--- src/rtl/cop0_irq_ctrl_if.sv ---
// Pipeline <-> coprocessor 0 bus: interrupt lines, exception sources, PCs,
// mtc0/mfc0 register access, eret, and the redirect/flush outputs.
interface cop0_irq_ctrl_if #(
  parameter int N_IRQ = 4
);
  logic [N_IRQ-1:0] i_irq;
  logic             i_hold;
  logic             i_arithmetic_overflow;
  logic             i_unknown_command;
  logic             i_unknown_func;
  logic [31:0]      i_pc_execute;
  logic [31:0]      i_pc_decode;
  logic [31:0]      i_pc_fetch;
  logic             i_mtc0;
  logic [4:0]       i_address;
  logic [31:0]      i_data;
  logic             i_eret;
  logic             o_exception;
  logic [31:0]      o_handler_address;
  logic             o_epc_to_pc;
  logic [31:0]      o_epc;
  logic [31:0]      o_data;

  modport slave (
    input  i_irq, i_hold, i_arithmetic_overflow, i_unknown_command, i_unknown_func,
           i_pc_execute, i_pc_decode, i_pc_fetch, i_mtc0, i_address, i_data, i_eret,
    output o_exception, o_handler_address, o_epc_to_pc, o_epc, o_data
  );

  modport master (
    output i_irq, i_hold, i_arithmetic_overflow, i_unknown_command, i_unknown_func,
           i_pc_execute, i_pc_decode, i_pc_fetch, i_mtc0, i_address, i_data, i_eret,
    input  o_exception, o_handler_address, o_epc_to_pc, o_epc, o_data
  );
endinterface

--- src/rtl/cop0_irq_ctrl.sv ---
// Coprocessor 0 with N_IRQ vectored interrupt lines: STATUS/CAUSE/EPC registers,
// exception-over-interrupt priority and a RUN/TRAP/HANDLER trap sequencer.
module cop0_irq_ctrl #(
  parameter int          N_IRQ        = 4,
  parameter bit          IRQ_EDGE     = 1'b0,
  parameter logic [31:0] HANDLER_BASE = 32'h0000_0100,
  parameter logic [31:0] VEC_STRIDE   = 32'h10
) (
  input  logic           i_clk,
  input  logic           i_rst_n,
  cop0_irq_ctrl_if.slave io_cop0
);

  typedef enum logic [1:0] {S_RUN, S_TRAP, S_HANDLER} state_t;

  localparam logic [4:0] A_STATUS = 5'd12;
  localparam logic [4:0] A_CAUSE  = 5'd13;
  localparam logic [4:0] A_EPC    = 5'd14;

  state_t           r_state;
  logic             r_ie;
  logic             r_exl;
  logic [N_IRQ-1:0] r_im;
  logic [N_IRQ-1:0] r_ip;
  logic [N_IRQ-1:0] r_irq_q;
  logic [4:0]       r_exc_code;
  logic [31:0]      r_epc;
  logic [31:0]      r_vec;
  logic             r_epc_to_pc;

  state_t           w_state_nxt;
  logic             w_trap_entry;
  logic             w_eret_take;
  logic             w_sync;
  logic             w_irq_req;
  logic [N_IRQ-1:0] w_pend;
  logic [31:0]      w_irq_vec;
  logic [4:0]       w_exc_code;
  logic [31:0]      w_epc_sel;
  logic [31:0]      w_vec;
  logic             w_wr_status;
  logic             w_wr_cause;
  logic             w_wr_epc;
  logic [N_IRQ-1:0] w_clr;
  logic [N_IRQ-1:0] w_ip_nxt;
  logic [31:0]      w_rdata;

  assign w_sync    = io_cop0.i_arithmetic_overflow | io_cop0.i_unknown_command
                   | io_cop0.i_unknown_func;
  assign w_pend    = r_ip & r_im;
  // EXL masks interrupts for the whole TRAP/HANDLER window
  assign w_irq_req = r_ie & ~r_exl & ~io_cop0.i_hold & (|w_pend);

  // Lowest pending line wins: scan downwards so the last hit is the smallest index
  always_comb begin
    w_irq_vec = HANDLER_BASE + VEC_STRIDE;
    for (int k = N_IRQ - 1; k >= 0; k--) begin
      if (w_pend[k]) w_irq_vec = HANDLER_BASE + VEC_STRIDE * 32'(k + 1);
    end
  end

  always_comb begin
    w_exc_code = 5'd0;
    w_epc_sel  = io_cop0.i_pc_fetch;
    w_vec      = w_irq_vec;
    if (io_cop0.i_arithmetic_overflow) begin
      w_exc_code = 5'd12;
      w_epc_sel  = io_cop0.i_pc_execute;
      w_vec      = HANDLER_BASE;
    end else if (io_cop0.i_unknown_command | io_cop0.i_unknown_func) begin
      w_exc_code = 5'd10;
      w_epc_sel  = io_cop0.i_pc_decode;
      w_vec      = HANDLER_BASE;
    end
  end

  always_comb begin
    w_state_nxt  = r_state;
    w_trap_entry = 1'b0;
    w_eret_take  = 1'b0;
    case (r_state)
      S_RUN: begin
        if (w_sync | w_irq_req) begin
          w_state_nxt  = S_TRAP;
          w_trap_entry = 1'b1;
        end
      end
      S_TRAP: w_state_nxt = S_HANDLER;
      S_HANDLER: begin
        // A fault inside the handler beats a simultaneous eret
        if (w_sync) begin
          w_state_nxt  = S_TRAP;
          w_trap_entry = 1'b1;
        end else if (io_cop0.i_eret) begin
          w_state_nxt = S_RUN;
          w_eret_take = 1'b1;
        end
      end
      default: w_state_nxt = S_RUN;
    endcase
  end

  assign w_wr_status = io_cop0.i_mtc0 & (io_cop0.i_address == A_STATUS) & ~w_trap_entry;
  assign w_wr_cause  = io_cop0.i_mtc0 & (io_cop0.i_address == A_CAUSE)  & ~w_trap_entry;
  assign w_wr_epc    = io_cop0.i_mtc0 & (io_cop0.i_address == A_EPC)    & ~w_trap_entry;
  assign w_clr       = w_wr_cause ? io_cop0.i_data[8 +: N_IRQ] : '0;

  // Edge mode: a fresh rising edge outranks a write-1 clear in the same cycle
  always_comb begin
    if (IRQ_EDGE) w_ip_nxt = (r_ip & ~w_clr) | (io_cop0.i_irq & ~r_irq_q);
    else          w_ip_nxt = io_cop0.i_irq;
  end

  always_ff @(posedge i_clk or negedge i_rst_n) begin
    if (!i_rst_n) begin
      r_state     <= S_RUN;
      r_ie        <= 1'b0;
      r_exl       <= 1'b0;
      r_im        <= '0;
      r_ip        <= '0;
      r_irq_q     <= '0;
      r_exc_code  <= 5'd0;
      r_epc       <= 32'd0;
      r_vec       <= 32'd0;
      r_epc_to_pc <= 1'b0;
    end else begin
      r_state     <= w_state_nxt;
      r_epc_to_pc <= w_eret_take;
      r_irq_q     <= io_cop0.i_irq;
      r_ip        <= w_ip_nxt;
      if (w_trap_entry) begin
        r_exl      <= 1'b1;
        r_exc_code <= w_exc_code;
        r_vec      <= w_vec;
        // Re-entry from HANDLER keeps the original return address
        if (r_state == S_RUN) r_epc <= w_epc_sel;
      end else begin
        if (w_eret_take) r_exl <= 1'b0;
        if (w_wr_status) begin
          r_ie <= io_cop0.i_data[0];
          r_im <= io_cop0.i_data[8 +: N_IRQ];
        end
        if (w_wr_epc) r_epc <= io_cop0.i_data;
      end
    end
  end

  always_comb begin
    w_rdata = 32'd0;
    case (io_cop0.i_address)
      A_STATUS: begin
        w_rdata[0]           = r_ie;
        w_rdata[1]           = r_exl;
        w_rdata[8 +: N_IRQ]  = r_im;
      end
      A_CAUSE: begin
        w_rdata[6:2]         = r_exc_code;
        w_rdata[8 +: N_IRQ]  = r_ip;
      end
      A_EPC:   w_rdata = r_epc;
      default: w_rdata = 32'd0;
    endcase
  end

  assign io_cop0.o_exception       = (r_state == S_TRAP);
  assign io_cop0.o_handler_address = (r_state == S_TRAP) ? r_vec : 32'd0;
  assign io_cop0.o_epc_to_pc       = r_epc_to_pc;
  assign io_cop0.o_epc             = r_epc;
  assign io_cop0.o_data            = w_rdata;

endmodule

--- src/flat_wrapper.sv ---
// flat-port wrapper written by rule: the top's interface ports become plain ports
module cop0_irq_ctrl_flat 
#(
  parameter int          N_IRQ        = 4,
  parameter bit          IRQ_EDGE     = 1'b0,
  parameter logic [31:0] HANDLER_BASE = 32'h0000_0100,
  parameter logic [31:0] VEC_STRIDE   = 32'h10
)
  (i_clk, i_rst_n, io_cop0_i_irq, io_cop0_i_hold, io_cop0_i_arithmetic_overflow, io_cop0_i_unknown_command, io_cop0_i_unknown_func, io_cop0_i_pc_execute, io_cop0_i_pc_decode, io_cop0_i_pc_fetch, io_cop0_i_mtc0, io_cop0_i_address, io_cop0_i_data, io_cop0_i_eret, io_cop0_o_exception, io_cop0_o_handler_address, io_cop0_o_epc_to_pc, io_cop0_o_epc, io_cop0_o_data);
  cop0_irq_ctrl_if #(.N_IRQ(N_IRQ)) io_cop0_i ();
  input  logic i_clk;
  input  logic i_rst_n;
  input wire logic [$bits(io_cop0_i.i_irq)-1:0] io_cop0_i_irq;
  input wire logic [$bits(io_cop0_i.i_hold)-1:0] io_cop0_i_hold;
  input wire logic [$bits(io_cop0_i.i_arithmetic_overflow)-1:0] io_cop0_i_arithmetic_overflow;
  input wire logic [$bits(io_cop0_i.i_unknown_command)-1:0] io_cop0_i_unknown_command;
  input wire logic [$bits(io_cop0_i.i_unknown_func)-1:0] io_cop0_i_unknown_func;
  input wire logic [$bits(io_cop0_i.i_pc_execute)-1:0] io_cop0_i_pc_execute;
  input wire logic [$bits(io_cop0_i.i_pc_decode)-1:0] io_cop0_i_pc_decode;
  input wire logic [$bits(io_cop0_i.i_pc_fetch)-1:0] io_cop0_i_pc_fetch;
  input wire logic [$bits(io_cop0_i.i_mtc0)-1:0] io_cop0_i_mtc0;
  input wire logic [$bits(io_cop0_i.i_address)-1:0] io_cop0_i_address;
  input wire logic [$bits(io_cop0_i.i_data)-1:0] io_cop0_i_data;
  input wire logic [$bits(io_cop0_i.i_eret)-1:0] io_cop0_i_eret;
  output wire logic [$bits(io_cop0_i.o_exception)-1:0] io_cop0_o_exception;
  output wire logic [$bits(io_cop0_i.o_handler_address)-1:0] io_cop0_o_handler_address;
  output wire logic [$bits(io_cop0_i.o_epc_to_pc)-1:0] io_cop0_o_epc_to_pc;
  output wire logic [$bits(io_cop0_i.o_epc)-1:0] io_cop0_o_epc;
  output wire logic [$bits(io_cop0_i.o_data)-1:0] io_cop0_o_data;
  assign io_cop0_i.i_irq = io_cop0_i_irq;
  assign io_cop0_i.i_hold = io_cop0_i_hold;
  assign io_cop0_i.i_arithmetic_overflow = io_cop0_i_arithmetic_overflow;
  assign io_cop0_i.i_unknown_command = io_cop0_i_unknown_command;
  assign io_cop0_i.i_unknown_func = io_cop0_i_unknown_func;
  assign io_cop0_i.i_pc_execute = io_cop0_i_pc_execute;
  assign io_cop0_i.i_pc_decode = io_cop0_i_pc_decode;
  assign io_cop0_i.i_pc_fetch = io_cop0_i_pc_fetch;
  assign io_cop0_i.i_mtc0 = io_cop0_i_mtc0;
  assign io_cop0_i.i_address = io_cop0_i_address;
  assign io_cop0_i.i_data = io_cop0_i_data;
  assign io_cop0_i.i_eret = io_cop0_i_eret;
  assign io_cop0_o_exception = io_cop0_i.o_exception;
  assign io_cop0_o_handler_address = io_cop0_i.o_handler_address;
  assign io_cop0_o_epc_to_pc = io_cop0_i.o_epc_to_pc;
  assign io_cop0_o_epc = io_cop0_i.o_epc;
  assign io_cop0_o_data = io_cop0_i.o_data;
  cop0_irq_ctrl #(.N_IRQ(N_IRQ), .IRQ_EDGE(IRQ_EDGE), .HANDLER_BASE(HANDLER_BASE), .VEC_STRIDE(VEC_STRIDE)) u_core (.i_clk(i_clk), .i_rst_n(i_rst_n), .io_cop0(io_cop0_i));
endmodule
--- config.mk ---
export PLATFORM = asap7
export DESIGN_NAME = cop0_irq_ctrl_flat
export DESIGN_NICKNAME = d
export VERILOG_FILES = /design/src/rtl/cop0_irq_ctrl_if.sv /design/src/rtl/cop0_irq_ctrl.sv /design/src/flat_wrapper.sv
export SDC_FILE = /design/constraint.sdc
export NUM_CORES = 1
export LEC_CHECK = 0
export ABC_AREA = 1
export ABC_CLOCK_PERIOD_IN_PS = 1230
export BUFFER_PORTS_ARGS = -buffer_cell BUFx2_ASAP7_75t_R
export CAP_MARGIN = 10
export CORE_MARGIN = 1
export CORE_UTILIZATION = 35
export CORNER = WC
export CTS_CLUSTER_DIAMETER = 15
export CTS_CLUSTER_SIZE = 12
export DETAILED_ROUTE_END_ITERATION = 10
export GPL_TIMING_DRIVEN = 0
export HOLD_SLACK_MARGIN = 3.0
export PLACE_DENSITY = 0.72
export SYNTH_ARGS = -nofsm -noshare
export SYNTH_HDL_FRONTEND = slang
export SYNTH_SLANG_ARGS = --single-unit
--- constraint.sdc ---
# times in ps, capacitances in fF
create_clock -name i_clk -period 1230 [get_ports i_clk]
set_input_delay 0 -clock i_clk [delete_from_list [all_inputs] [get_ports i_clk]]
set_output_delay 0 -clock i_clk [all_outputs]
set_load 2 [all_outputs]
======== After elaboration in Yosys (flattened, before gate mapping) ========
Index checks and enable logic that the tools add are counted.
word-level totals
  word-level logic and storage cells ...... 70
  input port bits ......................... 145
  output and inout port bits .............. 98
  register bits ........................... 82
cells by class
  equality and inequality tests ........... 8
  muxes and demuxes ....................... 31
  reductions and logical operators ........ 7
  bitwise logic cells ..................... 15
operators by type and width
  operator              number
  $mux W32              11
  $mux W20              1
  $eq A5 B4 Y1 const B  3
  $pmux W4 S3           1
  $pmux W5 S2           1
  $mux W1               8
  $and A1 B1 Y1         7
  $mux W7               1
  $mux W2               3
  $pmux W2 S3           1
  $reduce_and A2 Y1     3
  $mux W5               1
  $and A4 B4 Y4         1
  $mux W4               1
  $or A1 B1 Y1          4
  $pmux W2 S2           1
  $reduce_bool A2 Y1    2
  $reduce_or A4 Y1      1
  $ne A3 B2 Y1 const B  1
  $not A1 Y1            3
  $eq A2 B1 Y1 const B  1
  $eq A2 B2 Y1 const B  1
  $logic_not A2 Y1      1
  $ne A2 B1 Y1 const B  1
  2 further kinds       2

======== Longest topological paths before layout ========
  depth after elaboration ................. 11
  mapped depth ............................ 9

======== Worst setup path after synthesis ========
OpenSTA, ideal clock, no wires.
  path kind ............................... reg-to-reg
  start ................................... register u_core.r_state[0]
  end ..................................... register u_core.r_epc[10] (netlist: u_core.io_cop0.o_epc[10])
  data arrival time ....................... 418.4 ps
  path slack .............................. 775.1 ps
  stages on the path, launching flop included .. 9
  clock period less this slack ............ 454.9 ps
  cell sequence ........................... DFFASRHQNx1 -> INVx1 -> AOI21x1 -> BUFx2 -> OAI21x1 -> AOI21x1 -> BUFx4f -> OAI21x1 -> NAND2x1
on the way
  cells in the longest elaborated chain, start to end .. 6
  elaborated cells between the ends (all ways) .. 9
RTL lines
  item                                                     line                                       source
  from (decl)                                              cop0_irq_ctrl.sv:20                        state_t r_state;
  from (signal assigned)                                   cop0_irq_ctrl.sv:127                       r_state <= w_state_nxt;
  $eq A2 B2 Y1 / $logic_not A2 Y1 (equally long branches)  cop0_irq_ctrl.sv:81, cop0_irq_ctrl.sv:136
  $pmux W1 S2                                              cop0_irq_ctrl.sv:81                        case (r_state)
  $not A1 Y1 (no line)                                     -
  $and A1 B1 Y1                                            cop0_irq_ctrl.sv:105                       assign w_wr_epc = io_cop0.i_mtc0 & (io_cop0.i_address == A_EPC) & ~w_trap_entry;
  $reduce_bool A2 Y1 (no line)                             -
  $reduce_and A2 Y1 (no line)                              -
  to (signal assigned)                                     cop0_irq_ctrl.sv:136                       if (r_state == S_RUN) r_epc <= w_epc_sel;
  to (signal assigned)                                     cop0_irq_ctrl.sv:143                       if (w_wr_epc) r_epc <= io_cop0.i_data;
  to (decl)                                                cop0_irq_ctrl.sv:27                        logic [31:0] r_epc;
Parallel ways exist; a longest one is shown, timed or not.
A chain may end at the register's enable or synchronous reset.

======== Worst setup path in the final report ========
  start ................................... register u_core.r_state[0]
  end ..................................... register u_core.r_epc[21] (netlist: u_core.io_cop0.o_epc[21])
Same word-level chain as after synthesis.

==> results.yml <==
synthesis:
  syn_area_sq_um: 65.25
  synth_seq_cells: 52
  syn_inst: 544
  yosys_warnings: 1
  yosysTopAreaCellShare_pct: 30.21
  synth_top_cell_by_area: "DFFASRHQNx1"
  synth_area_leaders: "DFFASRHQNx1, OAI21x1, AOI221x1"
  synth.distinct_cells: 24
  yosysSeqAreaShare_pct: 30.21
  syn_area_per_cell_sq_um: 0.1199
sta:
  clock.fmax_mhz: 1677
  timing.final.max_slew_violations: 0
  skew_ps: 7.772
  rsz0062_at_grt: "false"
  finalCriticalPeriod_ps: 596.2
  fin_tns_setup_ps: 0
  finalCritPeriodShare_pct: 48.47
  final_hold_viol_count: 0
  slew_headroom_pct: 48.56
  worst_pin_slew_ps: 164.6
  setup_viol: 0
critical_path:
  required_ps: 1288
  worstPathCellList: "INVx1, AOI21x1, BUFx2, OAI21x1, AOI21x1, BUFx4f, OAI21x1, BUFx2, NAND2x1, BUFx2"
  start_kind: "flop"
  timing.rr.start: "u_core.r_state[0]$_DFFE_PN0P_"
  r2r_slack_ps: 634
  crit_slowest_cell: "DFFASRHQNx1"
  end_kind: "flop"
  critical_path.most_common_cell: "BUFx2"
  worstSetupPathType: "reg2reg"
  arrival_ps: 654
  path_delay_family: "buffers and inverters"
  r2r_end: "u_core.io_cop0.o_epc[21]$_DFFE_PN0P_"
  cp.depth: 10
  r2r_cells: 10
  cpPeakStageDelay_ps: 126
  cp.buffers_inverters: 5
  path_max_fanout: 10
placement:
  dpl_cell_area_sq_um: 87.68
  port_buffers: 214
  place_hpwl_mm: 1.578
  gp_congestion: 0.5719
floorplan:
  num_io_pins: 243
  rows: 50
  die_h_um: 15.65
  die_area_sq_um: 245.0
  die_x_um: 15.65
  start_util_pct: 35.52
  core_area_sq_um: 183.7
power_and_ir_drop:
  power_uw: 221.5
  max-vdd-ir-drop_v: 0.0006791
  p_int_uw: 122.9
  p_sw_uw: 97.56
  seqPwrFrac_pct: 26.9
  p_per_area_nw_per_um2: 2196
  swShare_pct: 44.04
  power.leakage_nw: 1082
  p_clk_share_pct: 9.8
  p_comb_share_pct: 63.3
global_route:
  grtUsageTotal_pct: 9.862
  grt-ovfl-total: 0
  grt_pass1_wl_mm: 3.100
  grt.busiest_layer: "M2"
  grt_max_degree: 23
  grt_util_m4_pct: 3.896
  grt_pass1_vias: 6391
  grt_util_m3_pct: 20.21
  grt_use_m2_pct: 20.38
min_path:
  hold_path_depth: 5
  holdCritStartpoint: "io_cop0_i_irq[3]"
  min_to: "u_core.r_ip[3]$_DFF_PN0_"
  worst_hold_path_type: "in2reg"
cts:
  clkLatencyLatePin_ps: 87
  cts_inserted_buffers: 5
  clockBufferDepth: 2
  cts-root-buf: "BUFx4"
  htreeDepth: 2
  cts_tree: "built"
  cts.sinks: 52
  clk_pin_slew_worst_paths_ps: 47
routing:
  vias_per_cell: 5.840
  routedWlPerCell_um: 1.804
  drc: 0
  wirelength_mm: 2.011
  drt-initial-drc-count: 45
  drtPass1Iterations: 3
  drtAntennaViolNets: 0
  vias: 6512
cells_and_area:
  insertedDiodeCount: 0
  finish.instance_area_sq_um: 100.9
  layout_commonest_cell: "BUFx2"
  layout.nets: 1159
  areaGrowthSynthToFinish_pct: 54.59
  drive_gt1_share_pct: 49.85
  fill_cells: 1042
  layout_common_cells: "BUFx2, INVx1, OAI21x1, DFFASRHQNx1, TIEHIx1"
flow_run:
  max_cap_viol_count: 0
run_status:
  status: "complete, no violations"
## what timing repair did
action	CTS	global route
hold buffers	169	0
resized for setup	0	0
setup buffers	0	0
hold endpoints to repair	75	0
## stage by stage
| stage | std cells | worst slack, ps | utilization (%) | hold WS, ps |
|---|---|---|---|---|
| after floorplan | 622 | 775.1 | - | -28.25 |
| after global placement | 936 | 700.3 | 47.45 | 6.840 |
| after detailed placement | 938 | 695.4 | 47.73 | 6.930 |
| after CTS | 1115 | 636.5 | 54.90 | 7.866 |
| after global routing | 1115 | 605.4 | 54.90 | 8.230 |
| final | 1115 | 633.8 | 54.90 | 12.96 |
## worst register-to-register path: cells and delay by family, from the launching register on
| kind | cells | stage delay (ps) |
|---|---|---|
| compound gates | 4 | 189 |
| buf+inv | 5 | 240 |
| flops | 1 | 126 |
| simple gates | 1 | 14 |
## worst max-delay path by stage
stage | endpoint | from | slack [ps]
CTS | u_core.io_cop0.o_epc[19]$_DFFE_PN0P_ | u_core.r_state[0]$_DFFE_PN0P_ | 636
detailed placement | u_core.io_cop0.o_epc[3]$_DFFE_PN0P_ | u_core.r_state[0]$_DFFE_PN0P_ | 695
global placement | u_core.io_cop0.o_epc[10]$_DFFE_PN0P_ | u_core.r_state[0]$_DFFE_PN0P_ | 700
global route | u_core.io_cop0.o_epc[22]$_DFFE_PN0P_ | u_core.r_state[0]$_DFFE_PN0P_ | 605
finish | u_core.io_cop0.o_epc[21]$_DFFE_PN0P_ | u_core.r_state[0]$_DFFE_PN0P_ | 634
floorplan | u_core.io_cop0.o_epc[10]$_DFFE_PN0P_ | u_core.r_state[0]$_DFFE_PN0P_ | 775
## state kept, by name (all words and copies together), names as in the netlist
| signal | count |
|---|---|
| u_core.io_cop0.o_epc | 32 |
| u_core.io_cop0.o_epc_to_pc | 1 |
| u_core.r_exc_code | 3 |
| u_core.r_exl | 1 |
| u_core.r_ie | 1 |
| u_core.r_im | 4 |
| u_core.r_ip | 4 |
| u_core.r_state | 2 |
| u_core.r_vec | 4 |
## cells by family after synthesis
family                 synth area share (%)
other                                0.1341
buffers and inverters                 14.41
and+or+nand+nor                       22.37
AOI/OAI and AO/OA                     32.87
DFF                                   30.21
## power by group through the flow
stage | combinational (mW) | clock, mW | sequential (mW)
2_1_floorplan | 0.0855 | 0 | 0.0603
3_3_place_gp | 0.117 | 0 | 0.0607
3_5_place_dp | 0.119 | 0 | 0.0609
4_1_cts | 0.140 | 0.0221 | 0.0597
5_1_grt | 0.147 | 0.0232 | 0.0604
6_report | 0.140 | 0.0217 | 0.0597
## cells in the mapped netlist (all sizes together)
| cell type | instances |
|---|---|
| AND2 | 38 |
| OA21 | 2 |
| AOI221 | 32 |
| AOI21 | 36 |
| DFFASRHQN | 52 |
| INV | 93 |
| BUF | 71 |
| NAND2 | 44 |
| AO22 | 1 |
| OAI22 | 1 |
| AO32 | 5 |
| NOR2 | 44 |
| AO221 | 4 |
| OAI21 | 72 |
| TIEHI | 1 |
| TIELO | 1 |
| NOR3 | 1 |
| OA22 | 1 |
| AO21 | 6 |
| OR3 | 1 |
| AND3 | 38 |
## layer usage
| metal | wire length (um) | share of wire [%] |
|---|---|---|
| M7 | 0 | 0 |
| M6 | 0 | 0 |
| M5 | 130 | 6.5 |
| M4 | 227 | 11 |
| M3 | 947 | 47 |
| M2 | 705 | 35 |
## layout make-up
| class | instances | area (sq um) | share of cell area, % |
|---|---|---|---|
| Sequential cell | 52 | 19.71 | 19.54 |
| Clock buffer | 6 | 0.6853 | 0.6794 |
| Buffer | 71 | 5.322 | 5.276 |
| Tap cell | 100 | 2.916 | 2.891 |
| Tie cell | 80 | 3.499 | 3.469 |
| Clock inverter | 2 | 0.1750 | 0.1735 |
| Multi-Input combinational cell | 326 | 36.04 | 35.73 |
| Timing Repair Buffer | 385 | 28.43 | 28.19 |
| Inverter | 93 | 4.082 | 4.047 |
No activity file was read; power rests on OpenSTA's default activity.
